==> config.mk <==
export PLATFORM = ihp-sg13g2
export DESIGN_NAME = dds_sweep_ctrl
export DESIGN_NICKNAME = d
export VERILOG_FILES = /design/src/rtl/dds_sweep_ctrl.sv
export SDC_FILE = /design/constraint.sdc
export NUM_CORES = 1
export LEC_CHECK = 0
export ABC_CLOCK_PERIOD_IN_PS = 2500
export BUFFER_PORTS_ARGS = -buffer_cell sg13g2_buf_1
export CAP_MARGIN = 20
export CORE_MARGIN = 20
export CORE_UTILIZATION = 40
export DETAILED_ROUTE_END_ITERATION = 7
export GPL_ROUTABILITY_DRIVEN = 0
export GPL_TIMING_DRIVEN = 0
export PLACE_DENSITY = 0.72
export SYNTH_ARGS = -nofsm -noshare
export SYNTH_HDL_FRONTEND = slang
export SYNTH_SLANG_ARGS = --single-unit
==> constraint.sdc <==
create_clock -name clk -period 2.5 [get_ports clk]
set_input_delay 0 -clock clk [delete_from_list [all_inputs] [get_ports clk]]
set_output_delay 0 -clock clk [all_outputs]
set_load 0.02 [all_outputs]
==> src/rtl/dds_sweep_ctrl.sv <==
// dds_sweep_ctrl: stepped-frequency sweep controller sitting upstream of a DDS core.
//
// For each frequency step it settles for a programmed number of cycles, then opens a
// measurement window (oc_val_data) that stays open for 2*max(n_periods,1) sine
// zero crossings reported by the DDS. The phase increment advances by f_step
// (modulo 2^M) between steps. The accumulator is only reset in IDLE/LOAD, so phase
// is continuous across steps.
//
// Ports:
//   clk, ic_rst        clock (rising edge), asynchronous active-high reset
//   ic_start           start pulse, sampled only in IDLE
//   ic_abort           abort, returns to IDLE on the next edge
//   id_f_start         phase increment of step 0
//   id_f_step          phase increment added per step (wraps modulo 2^M)
//   id_n_steps         number of steps (0 -> straight to DONE)
//   id_n_periods       sine periods measured per step (0 treated as 1)
//   id_settle          cycles discarded after each frequency change
//   ic_zero_crossing   one-cycle zero-crossing flag from the DDS
//   od_p_ac            phase increment to the DDS
//   oc_rst_ac          DDS accumulator reset
//   oc_en_ac           DDS accumulator enable
//   oc_val_data        measurement window
//   od_step_idx        current step index
//   oc_step_done       one-cycle pulse at the end of each step
//   oc_busy            sweep in progress
//   oc_done            one-cycle pulse on normal sweep completion
module dds_sweep_ctrl #(
  parameter int unsigned M        = 32,
  parameter int unsigned NSTEP_W  = 16,
  parameter int unsigned NPER_W   = 12,
  parameter int unsigned SETTLE_W = 8
) (
  input  logic                clk,
  input  logic                ic_rst,
  input  logic                ic_start,
  input  logic                ic_abort,
  input  logic [M-1:0]        id_f_start,
  input  logic [M-1:0]        id_f_step,
  input  logic [NSTEP_W-1:0]  id_n_steps,
  input  logic [NPER_W-1:0]   id_n_periods,
  input  logic [SETTLE_W-1:0] id_settle,
  input  logic                ic_zero_crossing,
  output logic [M-1:0]        od_p_ac,
  output logic                oc_rst_ac,
  output logic                oc_en_ac,
  output logic                oc_val_data,
  output logic [NSTEP_W-1:0]  od_step_idx,
  output logic                oc_step_done,
  output logic                oc_busy,
  output logic                oc_done
);

  localparam int unsigned CntW = NPER_W + 1;

  localparam logic [2:0] StIdle    = 3'd0;
  localparam logic [2:0] StLoad    = 3'd1;
  localparam logic [2:0] StSettle  = 3'd2;
  localparam logic [2:0] StMeasure = 3'd3;
  localparam logic [2:0] StNext    = 3'd4;
  localparam logic [2:0] StDone    = 3'd5;

  // Reset synchroniser: assertion is asynchronous, release waits two clock edges.
  logic rst_meta_q;
  logic rst_sync_q;

  always_ff @(posedge clk or posedge ic_rst) begin
    if (ic_rst) begin
      rst_meta_q <= 1'b1;
      rst_sync_q <= 1'b1;
    end else begin
      rst_meta_q <= 1'b0;
      rst_sync_q <= rst_meta_q;
    end
  end

  logic [2:0]          state_q, state_d;
  logic [M-1:0]        p_q, p_d;
  logic [NSTEP_W-1:0]  idx_q, idx_d;
  logic [M-1:0]        f_step_q, f_step_d;
  logic [NSTEP_W-1:0]  n_steps_q, n_steps_d;
  logic [NPER_W-1:0]   n_per_q, n_per_d;
  logic [SETTLE_W-1:0] settle_q, settle_d;
  logic [SETTLE_W-1:0] settle_cnt_q, settle_cnt_d;
  logic [CntW-1:0]     zc_cnt_q, zc_cnt_d;

  logic [NPER_W-1:0]   n_per_eff;
  logic [CntW-1:0]     zc_target;
  logic                last_step;
  logic                begin_step;

  // A zero period count behaves as one period, i.e. two crossings.
  assign n_per_eff = (n_per_q == '0) ? NPER_W'(1) : n_per_q;
  assign zc_target = {n_per_eff, 1'b0};
  assign last_step = (idx_q == (n_steps_q - NSTEP_W'(1)));

  always_comb begin
    state_d      = state_q;
    p_d          = p_q;
    idx_d        = idx_q;
    f_step_d     = f_step_q;
    n_steps_d    = n_steps_q;
    n_per_d      = n_per_q;
    settle_d     = settle_q;
    settle_cnt_d = settle_cnt_q;
    zc_cnt_d     = zc_cnt_q;
    begin_step   = 1'b0;

    case (state_q)
      StIdle: begin
        if (ic_start) begin
          f_step_d  = id_f_step;
          n_steps_d = id_n_steps;
          n_per_d   = id_n_periods;
          settle_d  = id_settle;
          p_d       = id_f_start;
          idx_d     = '0;
          state_d   = StLoad;
        end
      end

      StLoad: begin
        if (n_steps_q == '0) begin
          state_d = StDone;
        end else begin
          begin_step = 1'b1;
        end
      end

      StSettle: begin
        if (settle_cnt_q == '0) begin
          state_d  = StMeasure;
          zc_cnt_d = '0;
        end else begin
          settle_cnt_d = settle_cnt_q - SETTLE_W'(1);
        end
      end

      StMeasure: begin
        // Saturating count; the crossing that reaches the target ends the window.
        if (ic_zero_crossing && (zc_cnt_q != zc_target)) begin
          zc_cnt_d = zc_cnt_q + CntW'(1);
          if (zc_cnt_q == (zc_target - CntW'(1))) begin
            state_d = StNext;
          end
        end
      end

      StNext: begin
        if (last_step) begin
          state_d = StDone;
        end else begin
          p_d        = p_q + f_step_q;
          idx_d      = idx_q + NSTEP_W'(1);
          begin_step = 1'b1;
        end
      end

      StDone: begin
        state_d = StIdle;
        p_d     = '0;
        idx_d   = '0;
      end

      default: begin
        state_d = StIdle;
        p_d     = '0;
        idx_d   = '0;
      end
    endcase

    // Common entry into a frequency step from LOAD or NEXT.
    if (begin_step) begin
      if (settle_q == '0) begin
        state_d  = StMeasure;
        zc_cnt_d = '0;
      end else begin
        state_d      = StSettle;
        settle_cnt_d = settle_q - SETTLE_W'(1);
      end
    end

    // Abort beats every other transition, including a same-edge crossing.
    if (ic_abort && (state_q != StIdle)) begin
      state_d = StIdle;
      p_d     = '0;
      idx_d   = '0;
    end
  end

  always_ff @(posedge clk or posedge rst_sync_q) begin
    if (rst_sync_q) begin
      state_q      <= StIdle;
      p_q          <= '0;
      idx_q        <= '0;
      f_step_q     <= '0;
      n_steps_q    <= '0;
      n_per_q      <= '0;
      settle_q     <= '0;
      settle_cnt_q <= '0;
      zc_cnt_q     <= '0;
    end else begin
      state_q      <= state_d;
      p_q          <= p_d;
      idx_q        <= idx_d;
      f_step_q     <= f_step_d;
      n_steps_q    <= n_steps_d;
      n_per_q      <= n_per_d;
      settle_q     <= settle_d;
      settle_cnt_q <= settle_cnt_d;
      zc_cnt_q     <= zc_cnt_d;
    end
  end

  // Outputs are decoded from registered state only.
  assign od_p_ac      = p_q;
  assign od_step_idx  = idx_q;
  assign oc_rst_ac    = (state_q == StIdle) || (state_q == StLoad);
  assign oc_en_ac     = (state_q == StSettle) || (state_q == StMeasure) || (state_q == StNext);
  assign oc_val_data  = (state_q == StMeasure);
  assign oc_step_done = (state_q == StNext);
  assign oc_done      = (state_q == StDone);
  assign oc_busy      = (state_q != StIdle);

endmodule

### Word-level counts from Yosys, hierarchy flattened

Index checks and enable logic that the tools add are counted.

| cells by class | value |
|---|---|
| shift operators | 0 |
| div/mod/pow operators | 0 |
| reductions and logical operators | 15 |
| equal/unequal tests | 17 |
| $mul | 0 |
| add/sub/neg operators | 7 |
| bitwise gates (word level) | 0 |
| $lt $le $gt $ge | 0 |
| mux-type cells | 31 |

Operators with widths:

| operator | count |
|---|---|
| $mux 32 | 3 |
| $pmux 32 s3 | 1 |
| $mux 13 | 4 |
| $mux 16 | 3 |
| $pmux 16 s3 | 1 |
| $add 32x32->32 | 1 |
| $mux 8 | 4 |
| $pmux 13 s2 | 1 |
| $mux 3 | 8 |
| $add 16x1->16 const B | 1 |
| $eq 16x16->1 | 1 |
| $logic_not 16->1 | 1 |
| $logic_not 8->1 | 2 |
| $sub 16x1->16 const B | 1 |
| $sub 8x1->8 const B | 2 |
| $pmux 3 s5 | 1 |
| $add 13x1->13 const B | 1 |
| $eq 13x13->1 | 1 |
| $ne 13x13->1 | 1 |
| $sub 13x1->13 const B | 1 |
| $logic_not 12->1 | 1 |
| $mux 12 | 1 |
| $ne 4x1->1 const B | 3 |
| $ne 4x4->1 const B | 3 |
| other kinds (16) | 23 |

| storage, ports and cells | value |
|---|---|
| bits in registers | 142 |
| latch bits | 0 |
| memory bits (read-only) | 0 |
| bits in writable memories | 0 |
| input port bits | 105 |
| word-level logic and storage cells | 81 |
| memories | 0 |

### Logic depth before layout (Yosys ltp)

Gate-level depths: netlist of the first run.

| depth | value |
|---|---|
| depth in word-level cells | 9 |
| depth in mapped cells | 16 |

### Worst setup path before layout of the first run

OpenSTA, ideal clock, no wires.

| timing path | value |
|---|---|
| path kind | register -> register |
| start point | register n_steps_q[1] |
| end point | register p_q[25] (netlist: od_p_ac[25]) |
| period minus slack after synthesis | 2108 ps |
| cell stages (with the launch flop) | 16 |
| required time | 2376 ps |
| library setup time | 124 ps |
| arrival | 1984 ps |
| buffers on the path | 5 |
| slack | 392 ps |
| path through | dfrbpq_1 -> buf_4 -> nor4_2 -> and3_1 -> buf_2 -> nand3_1 -> mux2_1 -> a221oi_1 -> nand4_1 -> o21ai_1 -> mux2_1 -> buf_4 -> buf_8 -> buf_8 -> nor3_1 -> or4_1 |

| between the ends | value |
|---|---|
| cells in the longest elaborated chain, start to end | 4 |

Ends and longest elaborated chain:

| item | line | RTL |
|---|---|---|
| from (decl) | 80 | `logic [NSTEP_W-1:0] n_steps_q, n_steps_d;` |
| from (signal assigned) | 206 | `n_steps_q <= n_steps_d;` |
| $sub 16x1->16 | 94 | `assign last_step = (idx_q == (n_steps_q - NSTEP_W'(1)));` |
| $eq 16x16->1 | 94 |  |
| $ne 3x2->1 (no source line) | - |  |
| $reduce_and 3->1 (no source line) | - |  |
| to (signal assigned) | 203 | `p_q <= p_d;` |
| to (decl) | 77 | `logic [M-1:0] p_q, p_d;` |

Every way passes these cells.
A chain may end at the register's enable or synchronous reset.

### Final worst setup path of the first run

| timing path | value |
|---|---|
| start point | register n_steps_q[1] |
| end point | register p_q[20] (netlist: od_p_ac[20]) |

Same word-level chain as after synthesis.

==> results of run 1 <==
-- kinds of logic (layout without fill, tap and decap cells) --
logic type	after synthesis	after routing	share of synthesized area, %
AOI/OAI and AO/OA	281	281	16.3
buffers and inverters	139	563	6.63
and+or+nand+nor	421	421	22.4
other	1	1	0.0435
DFF	142	142	41.7
muxes	67	67	7.30
xor gates and xnor gates	64	64	5.57
-- layer usage --
| metal | part of all wire (%) | wire [µm] | track usage [%] |
|---|---|---|---|
| Metal4 | 5.5 | 2530 | 0.384 |
| Metal5 | 0.041 | 19 | 0 |
| Metal3 | 43 | 20000 | 15.8 |
| Metal2 | 51 | 23700 | 24.8 |
-- state kept, by name (all words and copies together), names as in the netlist --
register      flops
state_q           3
od_step_idx      16
n_steps_q        16
od_p_ac          32
rst_meta_q        1
zc_cnt_q         13
rst_sync_q        1
n_per_q          12
settle_cnt_q      8
settle_q          8
f_step_q         32
-- cells in the mapped netlist --
cell / count / area share, %
buf_4: 4 / 0.35
mux2_1: 66 / 7.2
tiehi: 1 / 0.044
or4_2: 1 / 0.098
or2_2: 3 / 0.20
and4_1: 3 / 0.26
a21o_1: 16 / 1.2
buf_2: 17 / 0.93
and2_1: 28 / 1.5
inv_1: 43 / 1.4
nand2b_1: 30 / 1.6
nor2b_1: 20 / 1.1
nand3_1: 32 / 1.7
nand2_1: 75 / 3.3
nor4_1: 20 / 1.3
or3_1: 2 / 0.15
mux2_2: 1 / 0.12
nor3_1: 48 / 2.6
nor2_1: 107 / 4.7
a21oi_1: 94 / 5.1
buf_8: 7 / 0.99
and3_1: 4 / 0.30
nor4_2: 2 / 0.26
nand4_1: 13 / 0.85
xor2_1: 28 / 2.4
dfrbpq_1: 142 / 42
or3_2: 1 / 0.087
a22oi_1: 28 / 1.8
o21ai_1: 131 / 7.1
a221oi_1: 10 / 0.87
nand3b_1: 15 / 1.1
or4_1: 9 / 0.78
xnor2_1: 36 / 3.1
buf_1: 68 / 3.0
a21oi_2: 2 / 0.17
or2_1: 8 / 0.44
-- what timing repair did --
action / CTS / global route
pin swaps: 6 / 38
endpoints found under the setup margin: 66 / 77
setup buffers: 9 / 27
hold buffers: 103 / 0
resized for setup: 24 / 55
hold endpoints to repair: 106 / 0
-- power groups by stage --
stage                     combinational, mW  clock [mW]  sequential (mW)
final                                  5.06        2.80             4.76
after global routing                   5.47        2.93             4.83
after CTS                              4.52        2.81             4.74
after detailed placement               4.26           0             4.75
after global placement                 3.98           0             4.78
after floorplan                        3.02           0             4.76
-- through the flow --
stage | setup WS [ns] | hold slack [ns] | setup TNS (ns) | utilization [%] | cell area, µm²
finish | 0.0852 | 0.0538 | 0 | 55.1 | 22500
global route | -0.0686 | 0.0707 | -1.38 | 55.1 | 22500
CTS | 0.00574 | 0.0492 | 0 | 53.3 | 21800
detailed placement | -0.832 | 0.161 | -31.47 | 44.8 | 18300
global placement | -0.194 | 0.160 | -7.82 | 43.6 | 17800
floorplan | 0.392 | 0.0956 | 0 | - | 16700
-- final timing paths --
check | from | end | slack, ns | cells after the start
worst min register to register | rst_meta_q | rst_sync_q | 0.19 | 0
worst max-delay path | n_steps_q[1] | od_p_ac[20] | 0.09 | 19
worst min-delay path | ic_start | state_q[0] | 0.05 | 7
min in group asynchronous | ic_rst | rst_sync_q | 0.24 | 3
worst max register to register | n_steps_q[1] | od_p_ac[20] | 0.09 | 19
max in group asynchronous | rst_sync_q | settle_cnt_q[1] | 1.17 | 4
-- layout make-up --
type | count | area [µm²] | area share [%]
Buffer | 94 | 1050 | 4.64
Clock buffer | 49 | 1500 | 6.68
Clock inverter | 14 | 76.2 | 0.338
Inverter | 43 | 234 | 1.04
Multi-Input combinational cell | 833 | 8740 | 38.8
Sequential cell | 142 | 6960 | 30.9
Tie cell | 1 | 7.26 | 0.0322
Timing Repair Buffer | 363 | 3950 | 17.5
-- worst max-delay path, delay by kind of cell (launching register included) --
kind,cells,cell delay (ns)
AO/OA/AOI/OAI,3,0.34
XOR/XNOR,1,0.14
buffers and inverters,9,0.82
flip-flops,1,0.18
multiplexers,2,0.25
AND/OR/NAND/NOR,4,0.56
==> results.toml, run 1 <==
[run_status]
outcome = "finished with violations"
violations = "fanout limit"

[critical_path]
critPathCaptureType = "flip-flop"
crit_top_cell = "buf_16"
crit_path_top_delay_cell = "nor4_2"
crit_path_cell_trace = "buf_8, nor4_2, buf_2, nand4_1, xnor2_1, mux2_1, a221oi_1, nand4_1, buf_4, o21ai_1, mux2_1, buf_8, buf_16, buf_16, buf_16, buf_16, buf_2, a21oi_1, nand3_1"
worstPathRequired_ns = 2.75
cp-start-kind = "flip-flop"
critical_path_class = "reg2reg"
worstPathMaxFanout = 8
slowest_delay_ns = 0.19
crit_arrival_ns = 2.66

[drt]
drcViolationCount = 0
routed_via_density = 6.31
drt-pass1-iter-count = 5
vias = 9705
drt-initial-drc-count = 637
antenna_left = 0
routedWlPerCell_um = 30.0
wl_um = 46200

[cells_and_area]
num-fill-cells = 2207
final_net_count = 1632
antenna-diode-count = 0
final_cells = 1539
drive_above_1_share_pct = 8.45
final_cell_mix = "buf_1 (305), dfrbpq_1 (141), o21ai_1 (131)"
area_growth_pct = 35.0
final_common_cell = "buf_1"

[sta]
max_freq_mhz = 414
relSlewSlack_pct = 80.9
period_share_pct = 96.6
worstMarginPinSlew_ns = 0.479
drv_fanout = 1
hold_violations = 0
skew_ns = 0.00696
setup_viol = 0
rsz0062_at_grt = "yes"
period_minus_slack_ns = 2.41
drv_slew = 0

[clock_tree]
htree_levels = 5
cts_tree = "done"
numCtsBuffers = 49
clkSinkCount = 142
clkSlewWorstSetupHoldPaths_ns = 0.03
clock_latency_ns = 0.38
root_buffer = "buf_8"
clockBufferDepth = 3

[floorplanning]
tapCellCount = 0
io_pins = 159
num_rows = 53
coreArea_um2 = 40900
fp.dieArea_um2 = 59600
die_y_um = 244
die_w_um = 244
start_util_pct = 40.8

[yosys]
synth_cell_types = 36
ys_seq_elements = 142
synth_nets = 1220
synthCells = 1115
yosysSeqAreaShare_pct = 41.7
yosysWarningCount = 1
syn_avg_cell_area_um2 = 15.0
syn-cell-area_um2 = 16700

[placement]
io_buffer_count = 157
hpwl_um = 33800
placedCellCount = 1339

[power]
peakVddDrop_v = 0.0132
clkPwrFrac_pct = 22.2
p_seq_share_pct = 37.7
internal-power_mw = 8.55
total_power_mw = 12.6
switchingPower_mw = 4.06
p_per_area_nw_per_um2 = 560
p_leak_nw = 1320
comb_power_share_pct = 40.1
swShare_pct = 32.2

[flow_run]
drv_cap = 0

[global_route]
grt_pass1_wl_um = 67800
grt_pass1_vias = 9503
antenna_found_initial = 0
globalRoute.totalOverflow = 0
grt_max_degree = 17
grt_usage_pct = 10.0

[worst_hold_path]
hold_class = "in2reg"
(Power assumes the default switching activity.)
==> run 2: changes to the inputs <==
ABC_AREA = 1   (was not set)
ABC_CLOCK_PERIOD_IN_PS = 2000   (was 2500)
PLACE_DENSITY = 0.73   (was 0.72)
clock period = 2 ns   (was 2.5 ns; I/O delays follow)
==> run 2 against run 1 <==
  * The run ends with fanout limit, setup timing unresolved
  * Worst hold slack lost 0.0039 ns
  * Synthesized cell count shrank 11%
  * Via count shrank 7.9%
  * Die area shrank 9.3%
  * Area after synthesis shrank 11%
  * Register-to-register slack lost 1.5 ns
  * Fmax shrank 30%
  * Count of clock-buffer cells in the layout is the same
  * Utilization grew 6.5 points
  * Sequential cell count is the same
  * Critical endpoint is now od_p_ac[30]
  * Largest power group unchanged
  * Highest routed layer unchanged
==> results.toml, run 2 <==
[cells_and_area]
antenna-diode-count = 0
final_common_cell = "buf_1"
drive_above_1_share_pct = 15.4
num-fill-cells = 1701
final_net_count = 1611
final_util_pct = 61.6
final_cell_mix = "buf_1 (340), inv_1 (130), dfrbpq_1 (130)"
area_growth_pct = 50.9

[run_status]
violations = "fanout limit, setup timing"
outcome = "finished with violations"

[critical_path]
worstPathRequired_ns = 2.25
crit_path_top_delay_cell = "dfrbpq_2"
crit_top_cell = "nand2_2"
r2r_slack_ns = -1.43
crit_arrival_ns = 3.68
rr_startpoint = "od_p_ac[0]"
critPathCaptureType = "flip-flop"
worstPathMaxFanout = 4
critical_path_class = "reg2reg"
cp-start-kind = "flip-flop"
reg2reg_depth = 37
r2r_end = "od_p_ac[30]"
slowest_delay_ns = 0.20

[sta]
fin_hold_ws_ns = 0.0499
hold_violations = 0
skew_ns = 0.00757
drv_fanout = 1
setup_viol = 72
fin_setup_tns_ns = -56.88
relSlewSlack_pct = 87.7
period_minus_slack_ns = 3.43
period_share_pct = 171
max_freq_mhz = 292
worstMarginPinSlew_ns = 0.308
drv_slew = 0
rsz0062_at_grt = "yes"
setup_ws_ns = -1.43

[global_route]
grt_pass1_wl_um = 62100
grt_usage_pct = 10.0
grt_pass1_vias = 8756
grt_max_degree = 17
globalRoute.totalOverflow = 0
antenna_found_initial = 0

[power]
p_leak_nw = 1090
internal-power_mw = 11.3
clkPwrFrac_pct = 21.2
switchingPower_mw = 5.12
peakVddDrop_v = 0.0210
comb_power_share_pct = 41.6
p_per_area_nw_per_um2 = 732
swShare_pct = 31.3
p_seq_share_pct = 37.2

[drt]
routedWlPerCell_um = 28.3
antenna_left = 0
drt-initial-drc-count = 634
drt-pass1-iter-count = 8
routed_via_density = 5.89
drcViolationCount = 0
vias = 8934
wl_um = 43000

[clock_tree]
cts_tree = "done"
root_buffer = "buf_8"
clkSinkCount = 142
clkSlewWorstSetupHoldPaths_ns = 0.02
clock_latency_ns = 0.37
htree_levels = 5
clockBufferDepth = 3
numCtsBuffers = 49

[yosys]
ys_seq_elements = 142
yosys.area_share.simple_pct = 20.8
yosysWarningCount = 1
yosysSeqAreaShare_pct = 46.9
yosysMostFrequentCell = "dfrbpq_1"
syn_avg_cell_area_um2 = 15.0
synth_top_cell_by_area = "dfrbpq_1"
synth_mux_area_share_pct = 6.01
synth_compound_area_share_pct = 12.9
post-synth-top-area-fraction_pct = 46.9
synth_flop_cell = "dfrbpq_1"
synth_nets = 1093
synth_cell_types = 29
synthCells = 988
synth.area.top_cells = "dfrbpq_1 (47%), nand2_1 (6.6%), mux2_1 (5.9%)"
synth_comb_area_leader = "simple AND/OR/NAND/NOR gates"
syn-cell-area_um2 = 14800
synth_xor_area_share_pct = 6.66
netlist_top_cells_count = "dfrbpq_1 (142), nand2_1 (134), inv_1 (126), nor2_1 (88), o21ai_1 (81)"

[worst_hold_path]
hold_path_end = "state_q[0]"
hold_depth = 5
hold_class = "in2reg"
worstHoldStart = "ic_start"

[floorplanning]
num_rows = 50
tapCellCount = 0
start_util_pct = 40.8
coreArea_um2 = 36300
die_w_um = 232
die_y_um = 232
io_pins = 159
fp.dieArea_um2 = 54100

[placement]
hpwl_um = 28100
io_buffer_count = 158

[flow_run]
drv_cap = 0
==> run 2: per-stage QoR <==
| step | power, mW | setup slack, ns | instances | area, µm² |
|---|---|---|---|---|
| after floorplan | 9.56 | -0.995 | 988 | 15300 |
| after global placement | 10.6 | -1.37 | 1146 | 16400 |
| after detailed placement | 10.9 | -1.91 | 1200 | 16800 |
| after CTS | 15.7 | -1.16 | 1467 | 21700 |
| after global routing | 17.1 | -1.76 | 1518 | 22400 |
| final | 16.4 | -1.43 | 1518 | 22400 |
==> run 2: cell families (layout without fill, tap and decap cells) <==
| group | count (synthesis) | after routing |
|---|---|---|
| other | 1 | 1 |
| buffers and inverters | 158 | 688 |
| AND/OR/NAND/NOR | 373 | 373 |
| XOR/XNOR | 68 | 68 |
| AO/OA/AOI/OAI | 197 | 197 |
| multiplexers | 49 | 49 |
| flip-flops | 142 | 142 |
==> run 2: how the worst max path moves through the flow <==
stage / slack [ns] / cells past startpoint / end / from
after global placement: -1.37 / 36 / od_p_ac[30] / od_p_ac[0]
after floorplan: -0.99 / 36 / od_p_ac[30] / od_p_ac[0]
final: -1.43 / 37 / od_p_ac[30] / od_p_ac[0]
after detailed placement: -1.91 / 27 / od_p_ac[2] / n_steps_q[1]
after global routing: -1.76 / 37 / od_p_ac[30] / od_p_ac[0]
after CTS: -1.16 / 36 / od_p_ac[30] / od_p_ac[0]
==> run 2: cell type report <==
cell class	count	area (µm²)	area share (%)
Buffer	29	543	2.43
Inverter	126	722	3.23
Sequential cell	142	6980	31.2
Timing Repair Buffer	470	5230	23.4
Multi-Input combinational cell	687	7300	32.6
Clock buffer	49	1500	6.73
Clock inverter	14	76.2	0.341
Tie cell	1	7.26	0.0325
==> run 2: timing repair <==
action / in CTS / in global routing
hold endpoints to repair: 106 / 0
setup buffers: 112 / 93
gates resized for setup: 93 / 63
gates cloned: 0 / 0
hold buffers: 103 / 0
pin swaps: 32 / 40
setup endpoints to repair: 120 / 119
==> run 2: metal layers <==
metal	GRT usage, %	part of all wire (%)	wire length (µm)	up-vias
Metal1	-	-	-	4431
Metal2	24.9	51	22100	4113
Metal3	15.3	42	18000	382
Metal4	1.09	6.7	2860	8
Metal5	0	0.028	12	-
==> run 2: critical path: cells and delay by family, from the launching register on <==
kind | cells | cell delay [ns]
compound gates | 2 | 0.19
flops | 1 | 0.20
buf+inv | 1 | 0.11
simple gates | 34 | 2.80
==> run 2: power by group through the flow <==
stage,clock (mW),combinational (mW),sequential [mW]
after global routing,3.64,7.32,6.19
final,3.48,6.81,6.09
after floorplan,0,3.46,6.10
after CTS,3.49,6.13,6.05
after global placement,0,4.52,6.09
after detailed placement,0,4.84,6.06
